File: src/rtl/hazard_ctrl.sv
// hazard_ctrl: stall and forwarding control for the 5-stage MIPS pipeline. Tracks
// in-flight destinations with their cycles-to-result, and the multiply/divide busy window.
module hazard_ctrl #(
  parameter int MULT_CYC = 5,
  parameter int DIV_CYC  = 10
) (
  input  logic       clk,
  input  logic       reset_n,
  input  logic [4:0] rs_d,
  input  logic [4:0] rt_d,
  input  logic [1:0] tuse_rs,
  input  logic [1:0] tuse_rt,
  input  logic [4:0] a3_d,
  input  logic [1:0] tnew_d,
  input  logic       md_d,
  input  logic [1:0] md_start_d,
  input  logic       flush,
  output logic       stall,
  output logic [1:0] fwd_rs_d,
  output logic [1:0] fwd_rt_d,
  output logic [1:0] fwd_rs_e,
  output logic [1:0] fwd_rt_e,
  output logic [1:0] fwd_rt_m,
  output logic       md_busy
);

  logic [4:0] a3_e_r, rs_e_r, rt_e_r;
  logic [1:0] tnew_e_r, start_e_r;
  logic [4:0] a3_m_r, rt_m_r;
  logic [1:0] tnew_m_r;
  logic [4:0] a3_w_r;
  logic [3:0] md_cnt_r;

  logic       stall_rs_s, stall_rt_s, stall_md_s;
  logic       md_load_s;
  logic [3:0] md_load_val_s;

  function automatic logic src_hazard(input logic [4:0] src, input logic [1:0] tuse,
                                      input logic [4:0] e_a3, input logic [1:0] e_tnew,
                                      input logic [4:0] m_a3, input logic [1:0] m_tnew);
    return (tuse != 2'd3) && (src != 5'd0) &&
           (((e_a3 == src) && (e_tnew > tuse)) || ((m_a3 == src) && (m_tnew > tuse)));
  endfunction

  // Nearest eligible producer wins; passing a3=0 disables a stage since src 0 never matches.
  function automatic logic [1:0] fwd_select(input logic [4:0] src,
                                            input logic [4:0] e_a3, input logic [1:0] e_tnew,
                                            input logic [4:0] m_a3, input logic [1:0] m_tnew,
                                            input logic [4:0] w_a3);
    logic [1:0] sel;
    if (src == 5'd0) begin
      sel = 2'd0;
    end else if ((e_a3 == src) && (e_tnew == 2'd0)) begin
      sel = 2'd1;
    end else if ((m_a3 == src) && (m_tnew == 2'd0)) begin
      sel = 2'd2;
    end else if (w_a3 == src) begin
      sel = 2'd3;
    end else begin
      sel = 2'd0;
    end
    return sel;
  endfunction

  assign stall_rs_s = src_hazard(rs_d, tuse_rs, a3_e_r, tnew_e_r, a3_m_r, tnew_m_r);
  assign stall_rt_s = src_hazard(rt_d, tuse_rt, a3_e_r, tnew_e_r, a3_m_r, tnew_m_r);
  assign stall_md_s = md_d && ((md_cnt_r != 4'd0) || (start_e_r != 2'd0));
  assign stall      = stall_rs_s || stall_rt_s || stall_md_s;
  assign md_busy    = (md_cnt_r != 4'd0);

  assign fwd_rs_d = fwd_select(rs_d,   a3_e_r, tnew_e_r, a3_m_r, tnew_m_r, a3_w_r);
  assign fwd_rt_d = fwd_select(rt_d,   a3_e_r, tnew_e_r, a3_m_r, tnew_m_r, a3_w_r);
  assign fwd_rs_e = fwd_select(rs_e_r, 5'd0,   2'd0,     a3_m_r, tnew_m_r, a3_w_r);
  assign fwd_rt_e = fwd_select(rt_e_r, 5'd0,   2'd0,     a3_m_r, tnew_m_r, a3_w_r);
  assign fwd_rt_m = fwd_select(rt_m_r, 5'd0,   2'd0,     5'd0,   2'd0,     a3_w_r);

  // MD counter load value, chosen by the class of the instruction entering E.
  always_comb begin
    md_load_val_s = 4'd0;
    md_load_s     = 1'b0;
    case (md_start_d)
      2'b01: begin
        md_load_val_s = 4'(MULT_CYC);
        md_load_s     = !stall && !flush;
      end
      2'b10: begin
        md_load_val_s = 4'(DIV_CYC);
        md_load_s     = !stall && !flush;
      end
      default: begin
        md_load_val_s = 4'd0;
        md_load_s     = 1'b0;
      end
    endcase
  end

  // Pipeline records: E takes D or a bubble, M/W shift forward, flush empties all three.
  always_ff @(posedge clk or negedge reset_n) begin
    if (!reset_n) begin
      a3_e_r    <= 5'd0;
      rs_e_r    <= 5'd0;
      rt_e_r    <= 5'd0;
      tnew_e_r  <= 2'd0;
      start_e_r <= 2'd0;
      a3_m_r    <= 5'd0;
      rt_m_r    <= 5'd0;
      tnew_m_r  <= 2'd0;
      a3_w_r    <= 5'd0;
    end else begin
      if (flush || stall) begin
        a3_e_r    <= 5'd0;
        rs_e_r    <= 5'd0;
        rt_e_r    <= 5'd0;
        tnew_e_r  <= 2'd0;
        start_e_r <= 2'd0;
      end else begin
        a3_e_r    <= a3_d;
        rs_e_r    <= rs_d;
        rt_e_r    <= rt_d;
        tnew_e_r  <= tnew_d;
        start_e_r <= md_start_d;
      end
      if (flush) begin
        a3_m_r   <= 5'd0;
        rt_m_r   <= 5'd0;
        tnew_m_r <= 2'd0;
        a3_w_r   <= 5'd0;
      end else begin
        a3_m_r   <= a3_e_r;
        rt_m_r   <= rt_e_r;
        tnew_m_r <= (tnew_e_r == 2'd0) ? 2'd0 : (tnew_e_r - 2'd1);
        a3_w_r   <= a3_m_r;
      end
    end
  end

  // MD busy counter; keeps counting through a flush.
  always_ff @(posedge clk or negedge reset_n) begin
    if (!reset_n) begin
      md_cnt_r <= 4'd0;
    end else if (md_load_s) begin
      md_cnt_r <= md_load_val_s;
    end else if (md_cnt_r != 4'd0) begin
      md_cnt_r <= md_cnt_r - 4'd1;
    end else begin
      md_cnt_r <= md_cnt_r;
    end
  end

endmodule

File: config.mk
export PLATFORM = asap7
export DESIGN_NAME = hazard_ctrl
export DESIGN_NICKNAME = d
export VERILOG_FILES = /design/src/rtl/hazard_ctrl.sv
export SDC_FILE = /design/constraint.sdc
export NUM_CORES = 1
export LEC_CHECK = 0
export BUFFER_PORTS_ARGS = -buffer_cell BUFx4_ASAP7_75t_R
export CAP_MARGIN = 30
export CELL_PAD_IN_SITES_DETAIL_PLACEMENT = 0
export CELL_PAD_IN_SITES_GLOBAL_PLACEMENT = 2
export CORE_ASPECT_RATIO = 1.1
export CORE_MARGIN = 2
export CORE_UTILIZATION = 40
export CORNER = TC
export CTS_BUF_LIST = BUFx16f_ASAP7_75t_R
export DETAILED_ROUTE_END_ITERATION = 12
export PLACE_DENSITY_LB_ADDON = 0.1
export SLEW_MARGIN = 20
export SYNTH_ARGS = -nofsm -noshare
export SYNTH_HDL_FRONTEND = slang
export SYNTH_SLANG_ARGS = --single-unit
File: constraint.sdc
# times in ps, capacitances in fF
create_clock -name clk -period 369 [get_ports clk]
set_clock_uncertainty 5 [all_clocks]
set_input_delay 0 -clock clk [delete_from_list [all_inputs] [get_ports clk]]
set_output_delay 0 -clock clk [all_outputs]
set_load 2 [all_outputs]
After elaboration in Yosys (flattened, before gate mapping)
Cells that the tools add are included.

storage, ports and cells
  register bits = 40
  latch bits = 0
  bits in writable memories = 0
  memory bits (read-only) = 0
  bits of input ports = 27
  logic and storage cells = 98
  memories kept = 0

cells by class
  add/subtract/negate cells = 2
  $mul = 0
  div/mod/pow operators = 0
  $lt $le $gt $ge = 4
  equality and inequality tests = 15
  shifts and indexed selects = 0
  muxes and demuxes = 30
  bitwise gates (word level) = 0
  reductions and logical operators = 37

operators with widths
  cell                   count
  $eq A5 B5 Y1           11
  $mux W2                20
  $mux W5                6
  $logic_not A5 Y1       5
  $logic_and A1 B1 Y1    16
  $reduce_bool A5 Y1     2
  $gt A2 B2 Y1           4
  $mux W4                2
  $pmux W4 S2            1
  $logic_or A1 B1 Y1     6
  $logic_not A2 Y1       2
  $ne A2 B2 Y1 const B   2
  $reduce_bool A2 Y1     2
  $reduce_bool A4 Y1     1
  $sub A4 B1 Y4 const B  1
  $eq A2 B1 Y1 const B   1
  $eq A2 B2 Y1 const B   1
  $logic_not A1 Y1       2
  $reduce_or A2 Y1       1
  $sub A2 B1 Y2 const B  1
  $mux W1                1

Longest topological paths before layout
Gate-level depths: netlist of run 1.

  depth after elaboration = 10
  gate-level depth with buffers = 8

Worst setup path after synthesis of run 1
No wires, ideal clock.

  path type = register to register
  from = register a3_m_r[2]
  to = register md_cnt_r[2]
  library setup time = 8.5 ps
  arrival = 284.2 ps
  path slack = 71.3 ps
  stages on the path, launching flop included = 8
  path buffers = 2
  period minus slack after synthesis = 297.7 ps
  path through = DFFASRHQNx1 XOR2x2 AND5x2 AND3x1 BUFx3 NOR3x2 BUFx6f OA211x2

between the ends
  word-level cells in the longest chain between the ends = 10
  elaborated cells on any way between the ends = 15

ends and longest elaborated chain
  item                                           line    RTL
  start, declared                                29      logic [4:0] a3_m_r, rt_m_r;
  start signal, assigned                         129     a3_m_r <= a3_e_r;
  $eq A5 B5 Y1                                   42      (((e_a3 == src) && (e_tnew > tuse)) || ((m_a3 == src) && (m_tnew > tuse)));
  $logic_and A1 B1 Y1                            42
  $logic_or A1 B1 Y1                             42
  $logic_and A1 B1 Y1                            41      return (tuse != 2'd3) && (src != 5'd0) &&
  $logic_or A1 B1 Y1 (*) (2 in a row)            68      assign stall = stall_rs_s || stall_rt_s || stall_md_s;
  $logic_not A1 Y1 (*)                           84, 88
  $logic_and A1 B1 Y1 (*)                        84, 88
  $mux W1 (*)                                    -
  $mux W4 or $reduce_bool A2 Y1 (tied branches)  -
  end signal, assigned                           142     md_cnt_r <= md_load_val_s;
  end signal, assigned                           144     md_cnt_r <= md_cnt_r - 4'd1;
  end signal, assigned                           146     md_cnt_r <= md_cnt_r;
  end, declared                                  32      logic [3:0] md_cnt_r;

Every way passes the cells marked *; elsewhere a longest branch is shown, timed or not.
A chain may end at the register's enable or synchronous reset.

Worst setup path after layout of run 1
  from = register a3_m_r[2]
  to = register md_cnt_r[3]

Same word-level chain as after synthesis.

==> impl_results.md, run 1 <==
- Source-to-sink clock delay at the later pin of the worst-skew pair: ~41 ps
- Switch Pwr: 134 µW
- Number of max-slew violations in the final report: 0
- Worst Reg2Reg Path Length in Cells: 5
- Vias in the first global route: about 2,400
- Internal reg-to-reg setup slack: about 28 ps
- Via total after detailed routing: approximately 2,500
- Netlist area before placement: between 30 and 40 µm²
- Count of unique library cells instantiated by Yosys: 36
- Leakage dissipation: between 0.03 and 0.04 µW
- Combinational family with the most area after synthesis: simple AND/OR/NAND/NOR gates
- Crit path DAT: ~370 ps
- Final worst-path cycle share: 92.5%
- Worst hold path class: primary input to flop
- Maximum number of pins on one net before global-route repair: about 40
- Critical path class: flop to flop
- CTS Hold Buffers Added: 29
- Transition time at the pin with the least slew margin: between 150 and 200 ps
- Number of warnings issued by yosys: 1
- # diodes: 0
- Crit path time final: roughly 340 ps
- Number of instances in the placed design: 383
- Power share of the combinational group: between 30 and 40%
- Critical Path Source Type: flop
- RSZ-0062 raised after global routing: no
- DRC violation total after the first TritonRoute iteration: 68
- R2R Path End: md_cnt_r[3]
- Chip Width: around 13 µm
- Total global routing overflow: 0
- Share of synthesized cell area in full adder, half adder and majority cells: less than 1%
- P per Cell Area: approximately 8700 mW/mm²
- Ratio of cells with drive above 1 in the final layout: a little under half
- Clock-pin slew of the registers on the worst-case setup and hold paths: around 12 ps
- Clock root buffer: BUFx16f
- Instance count on the critical path: 5
- Deepest level of the CTS H-tree: 2
- Critical path buffer and inverter count: 0
- Compound-cell area share of the yosys netlist: around 9%
- Crit-path max cell delay: about 83 ps
- IR drop worst, VDD: around 2.6 mV
- Post-synthesis xor/xnor area fraction: a little over a fifth
- Flop and latch count out of synthesis: 40
- Fin area: slightly below 50 µm²
- Most common cell after layout, fill and taps aside: XOR2x2
- Starting density of the core: 41.3%
- Kind of capture point of the worst setup path: flop
- Number of hold-slack violations in the final timing report: 0
- Clock tree from TritonCTS: done
- Pre-Repair DR Iteration Count: 4
- Net count reported at finish: approximately 370
- Crit-path slowest cell: DFFASRHQNx1
- Count of standard-cell rows: 37
- CTS buffer count: 5
- Final Non-Filler Cells: roughly 420
- Clock network power share: a little over a third
- Global-route wire length before repair: around 1300 µm
- Worst-path cell chain: XOR2x2 -> AND5x2 -> AND3x1 -> NOR3x2 -> OA211x2
- Number of nets with antenna violations after routing: 0
- I/O pin total: 39
- Maximum frequency from static timing analysis: 2930 MHz
- Instance count of the mapped netlist: 245
- Count of max-cap constraint violations: 0
- Crit path to: md_cnt_r[3]
- # DRC: 0
- CTS max path bufs: 2
- Net switching fraction of the power: a little under a third
- Chip Height: 14.2 µm
- Count of buffers inserted at the top-level ports: 38
- Layout fillers: 502
- Sequential-to-total area share from yosys stat: 39.8%
- Largest fanout of any net on the critical path: 22
- Tightest hold margin: about 3.4 ps
- Area delta synth->final: 27.7%
- Wire length per cell after detailed routing: 1.94 µm
- Status: finished clean
- Via density per instance: about 6.0
- Top library cells by usage in the layout, fill and taps aside: XOR2x2, DFFASRHQNx1, TIEHIx1
- Detailed Place HPWL: approximately 620 µm
- Share of power burned in registers: between 20% and 30%
- TNS Setup: 0 ps
- RR Startpoint: a3_m_r[2]
- Sink Count: 40
- Floorplan die area: 189 µm²
- Area fraction in and, or, nand and nor cells after synthesis: around a quarter
- Slew Limit Headroom: 41.0%
- Number of gates resized after CTS: 0
- Synthesized area per cell: 0.155 µm²
- Start point of the critical path: a3_m_r[2]
- Global-route total usage across every layer: between 5 and 6%
- Post-Route WL: approximately 800 µm
- Internal power consumption: a little under 300 µW
- Core Footprint: 92.2 µm²
- Post-detailed-placement cell area: 44.7 µm²
- Cell family with the largest share of critical-path delay: simple AND/OR/NAND/NOR gates
- Routability congestion estimate: about 0.54
- Number of buffers added for setup after CTS: 0
- Required @ worst endpoint: between 300 and 400 ps
- Final setup violating endpoints: 0
==> per-stage QoR <==
step / total power (µW) / utilization (%) / setup slack, ps
floorplan: 238 / - / 71.3
global placement: 272 / 48.5 / 36.2
detailed placement: 273 / 48.5 / 31.5
CTS: 427 / 52.7 / 27.8
global route: 439 / 52.7 / 17.1
finish: 424 / 52.7 / 27.7
==> state kept, by name (all words and copies together) (netlist names) <==
name	count
rt_m_r	5
rt_e_r	5
rs_e_r	5
a3_e_r	5
md_cnt_r	4
tnew_m_r	2
a3_m_r	5
a3_w_r	5
start_e_r	2
tnew_e_r	2
==> worst min-delay path by stage <==
stage / to / cells past startpoint / slack, ps / startpoint
after CTS: start_e_r[1] / 3 / 3 / md_start_d[1]
after floorplan: a3_e_r[0] / 0 / -26 / reset_n
final: start_e_r[1] / 3 / 3 / md_start_d[1]
after global routing: start_e_r[0] / 3 / 4 / md_start_d[0]
after detailed placement: tnew_m_r[1] / 1 / 17 / reset_n
after global placement: tnew_m_r[1] / 1 / 18 / reset_n
==> power by group through the flow <==
| stage | Clock, µW | Combinational, µW | Sequential, µW |
|---|---|---|---|
| final | 149 | 152 | 123 |
| after global routing | 154 | 160 | 125 |
| after CTS | 151 | 153 | 123 |
| after detailed placement | 0 | 148 | 125 |
| after global placement | 0 | 147 | 125 |
| after floorplan | 0 | 119 | 119 |
==> cell type report <==
type,instances,area (µm²),area share (%)
clock buffers,5,1.60,3.30
tie cells,40,1.75,3.60
well taps,74,2.16,4.44
multi-input cells,169,20.8,42.8
repair buffers,68,6.08,12.5
inverters,21,0.919,1.89
clock inverters,2,0.146,0.300
flip-flops and latches,40,15.2,31.2
==> worst reg2reg max path, delay by kind of cell (launching register included) <==
| family | cells | stage delay (ps) |
|---|---|---|
| compound gates | 1 | 49 |
| xor+xnor | 1 | 47 |
| flops | 1 | 83 |
| simple gates | 3 | 151 |
==> cell families (layout without fill, tap and decap cells) <==
| group | after synthesis | after routing |
|---|---|---|
| other | 1 | 40 |
| xor gates and xnor gates | 52 | 52 |
| and+or+nand+nor | 88 | 88 |
| AOI/OAI and AO/OA | 28 | 28 |
| adders and majority gates | 1 | 1 |
| buffers and inverters | 35 | 96 |
| DFF | 40 | 40 |
==> routing by layer <==
metal  share of wire, %  wire, µm  global-route usage [%]  vias up
M6                    0         0                       0        0
M7                    0         0                       0        -
M5                  5.1        41                    1.87        0
M4                  5.9        48                    1.81       28
M1                    -         -                       -      977
M2                   38       311                    10.9     1425
M3                   51       410                    11.2      103
==> cells in the mapped netlist (all sizes together) <==
cell type,count,share of area [%]
AND4,4,1.1
NOR3,2,1.2
AO221,2,0.80
OR4,3,0.80
NAND3,1,0.42
OA31,1,0.57
XOR2,43,18
OAI21,3,0.92
OAI22,3,1.1
AO22,1,0.34
AOI21,3,0.92
NAND2,4,0.92
BUF,14,3.0
OR2,1,0.23
DFFASRHQN,40,40
AND2,25,5.7
OA21,1,0.27
AND5,9,3.7
INV,21,2.4
AO21,6,1.4
MAJ,1,0.34
NOR2,18,4.1
OR5,4,1.2
AO222,1,0.46
OA211,5,1.5
TIEHI,1,0.11
AND3,9,2.1
OR3,8,1.8
XNOR2,9,3.8
AO32,2,0.61
Power figures use the tool's default switching activity.
==> run 2: changes to the inputs <==
Settings changed: ABC_AREA set to 1.
==> impl_results.md, run 2 <==
- Area of the multi-input gates: around 23 µm²
- Post-detailed-placement cell area: 48.5 µm²
- Final worst-path cycle share: between 80% and 90%
- Via density per instance: 5.52
- Chip Height: 14.7 µm
- Crit path DAT: 344 ps
- Critical Path Source Type: flop
- Vias in the first global route: 2,591
- Netlist area before placement: about 41 µm²
- Most used standard cell by instance count after synthesis: INVx1
- Clock root buffer: BUFx16f
- Instance count of the mapped netlist: between 200 and 300
- Ratio of cells with drive above 1 in the final layout: roughly 44%
- Starting density of the core: 42.0%
- RSZ-0062 raised after global routing: no
- Required @ worst endpoint: 384 ps
- Number of max-slew violations in the final report: 0
- Routability congestion estimate: 0.563
- Count of unique library cells instantiated by Yosys: 33
- TNS Setup: 0 ps
- Combinational family with the most area after synthesis: simple AND/OR/NAND/NOR gates
- Number of instances in the placed design: about 430
- Count of standard-cell rows: 38
- Final Non-Filler Cells: approximately 470
- Kind of capture point of the worst setup path: flop
- Deepest level of the CTS H-tree: 2
- Number of hold-slack violations in the final timing report: 0
- Maximum number of pins on one net before global-route repair: between 40 and 50
- Largest fanout of any net on the critical path: 8
- Area delta synth->final: 26.8%
- Count of max-cap constraint violations: 0
- Area share of the leading cell type in the synthesized netlist: between 30% and 40%
- Top library cells by usage in the layout, fill and taps aside: INVx1, DFFASRHQNx1, TIEHIx1
- P per Cell Area: roughly 8300 mW/mm²
- Wire length per cell after detailed routing: between 1.5 and 2 µm
- Share of synthesized cell area in full adder, half adder and majority cells: 0.634%
- Detailed Place HPWL: a little under 700 µm
- Floorplan die area: 201 µm²
- Leakage dissipation: 0.0372 µW
- Worst hold path class: primary input to flop
- Number of gates resized after CTS: 0
- Fin area: ~52 µm²
- Most area-hungry cell type in the Yosys netlist: DFFASRHQNx1
- Most common cell after layout, fill and taps aside: INVx1
- Number of nets with antenna violations after routing: 0
- Area used by sequential logic in the layout: between 15 and 20 µm²
- I/O pin total: 39
- Crit path time final: 329 ps
- Pre-Repair DR Iteration Count: 3
- Global-route wire length before repair: 1300 µm
- Post-Route WL: 805 µm
- Synth area leaders: DFFASRHQNx1, XOR2x2, XNOR2x2
- Slew Limit Headroom: between 40% and 50%
- Prevailing post-synth register cell: DFFASRHQNx1
- Final setup violating endpoints: 0
- # diodes: 0
- Synthesized area per cell: between 0.1 and 0.15 µm²
- Flop and latch count out of synthesis: 40
- Maximum frequency from static timing analysis: approximately 3000 MHz
- Clock-pin slew of the registers on the worst-case setup and hold paths: between 10 and 15 ps
- Global-route total usage across every layer: 5.07%
- Most frequent cells after synthesis: INVx1, DFFASRHQNx1, XOR2x2
- IR drop worst, VDD: about 4.0 mV
- Chip Width: ~14 µm
- CTS max path bufs: 2
- Via total after detailed routing: 2,573
- Total global routing overflow: 0
- Compound-cell area share of the yosys netlist: under 10%
- Post-synthesis xor/xnor area fraction: a little over a fifth
- Status: finished clean
- # DRC: 0
- Layout fillers: between 500 and 600
- Sequential-to-total area share from yosys stat: between 30 and 40%
- Sink Count: 40
- Transition time at the pin with the least slew margin: around 180 ps
- Clock tree from TritonCTS: done
- Area fraction in and, or, nand and nor cells after synthesis: between 20 and 30%
- DRC violation total after the first TritonRoute iteration: 75
- Net count reported at finish: 416
- Source-to-sink clock delay at the later pin of the worst-skew pair: between 40 and 50 ps
- Critical path class: flop to flop
- Count of buffers inserted at the top-level ports: 38
- Tightest hold margin: between 7 and 8 ps
- Number of warnings issued by yosys: 1
- Core Footprint: 98.6 µm²
- CTS buffer count: 5
- Fraction of registers with async set/reset: 100%
==> run 2: cell types whose count changed after synthesis, sizes merged, moves of 5 or more <==
cell | previous run | this run
XNOR2 | 9 | 22
OAI21 | 3 | 8
NAND3 | 1 | 6
NAND2 | 4 | 18
INV | 21 | 44
NOR2 | 18 | 39
OR3 | 8 | 3
BUF | 14 | 9
AOI21 | 3 | 10
AND2 | 25 | 15
XOR2 | 43 | 34
==> run 2: logic make-up (layout without fill, tap and decap cells) <==
group           Yosys count  in the layout
compound gates           23             23
xor+xnor                 56             56
fa+ha+maj                 2              2
buf+inv                  53            123
flops                    40             40
other cells               1             40
simple gates            106            106
==> run 2: worst paths after layout <==
check / endpoint / slack (ps) / depth (start not counted) / from
min in group asynchronous: md_cnt_r[3] / 18 / 3 / reset_n
max in group asynchronous: start_e_r[0] / 296 / 3 / reset_n
worst min register to register: a3_m_r[0] / 61 / 1 / a3_e_r[0]
worst min-delay path: start_e_r[1] / 8 / 4 / md_start_d[1]
worst max register to register: rs_e_r[4] / 40 / 10 / a3_m_r[1]
worst max-delay path: rs_e_r[4] / 40 / 10 / a3_m_r[1]
==> run 2: worst max-delay path, stage by stage, from the launching register on <==
cell and delay [ps]:
DFFASRHQNx1 84, XOR2x1 36, AND2x4 23, INVx4 8, NOR2x2 14, NAND2x2 13, NAND2x1 10, AOI21x1 24
NAND3x2 29, BUFx3 45, NOR2x1 15
==> run 2: metal layers <==
layer | GRT usage [%] | part of all wire (%) | wire (µm)
M2 | 9.49 | 36 | 290
M7 | 0 | 0 | 0
M6 | 0 | 0 | 0
M5 | 2.02 | 4.8 | 39
M4 | 1.48 | 5.0 | 40
M3 | 11.5 | 54 | 434
==> run 2: area by class of cell <==
class	instances	area share [%]
Tap cell	76	4.22
Timing Repair Buffer	71	12.1
Clock buffer	5	3.06
Multi-Input combinational cell	187	44.2
Sequential cell	40	28.9
Tie cell	40	3.33
Clock inverter	3	0.417
Inverter	44	3.81
==> run 2: per-stage QoR <==
stage,util (%),power [µW],worst slack (ps)
2_1_floorplan,-,253,66.6
3_3_place_gp,49.2,286,39.2
3_5_place_dp,49.2,286,36.4
4_1_cts,53.2,441,38.7
5_1_grt,53.2,454,28.2
6_report,53.2,438,39.8
==> run 2: report_power, final <==
group / total [µW] / internal (µW) / switching, µW
registers: 123 / 106 / 16.6
clock network: 150 / 96.5 / 53.9
logic: 165 / 86.8 / 77.9
==> run 2: timing repair <==
item,4_1_cts,5_1_grt
hold buffers,29,0
setup buffers,0,0
endpoints found under the hold margin,74,0
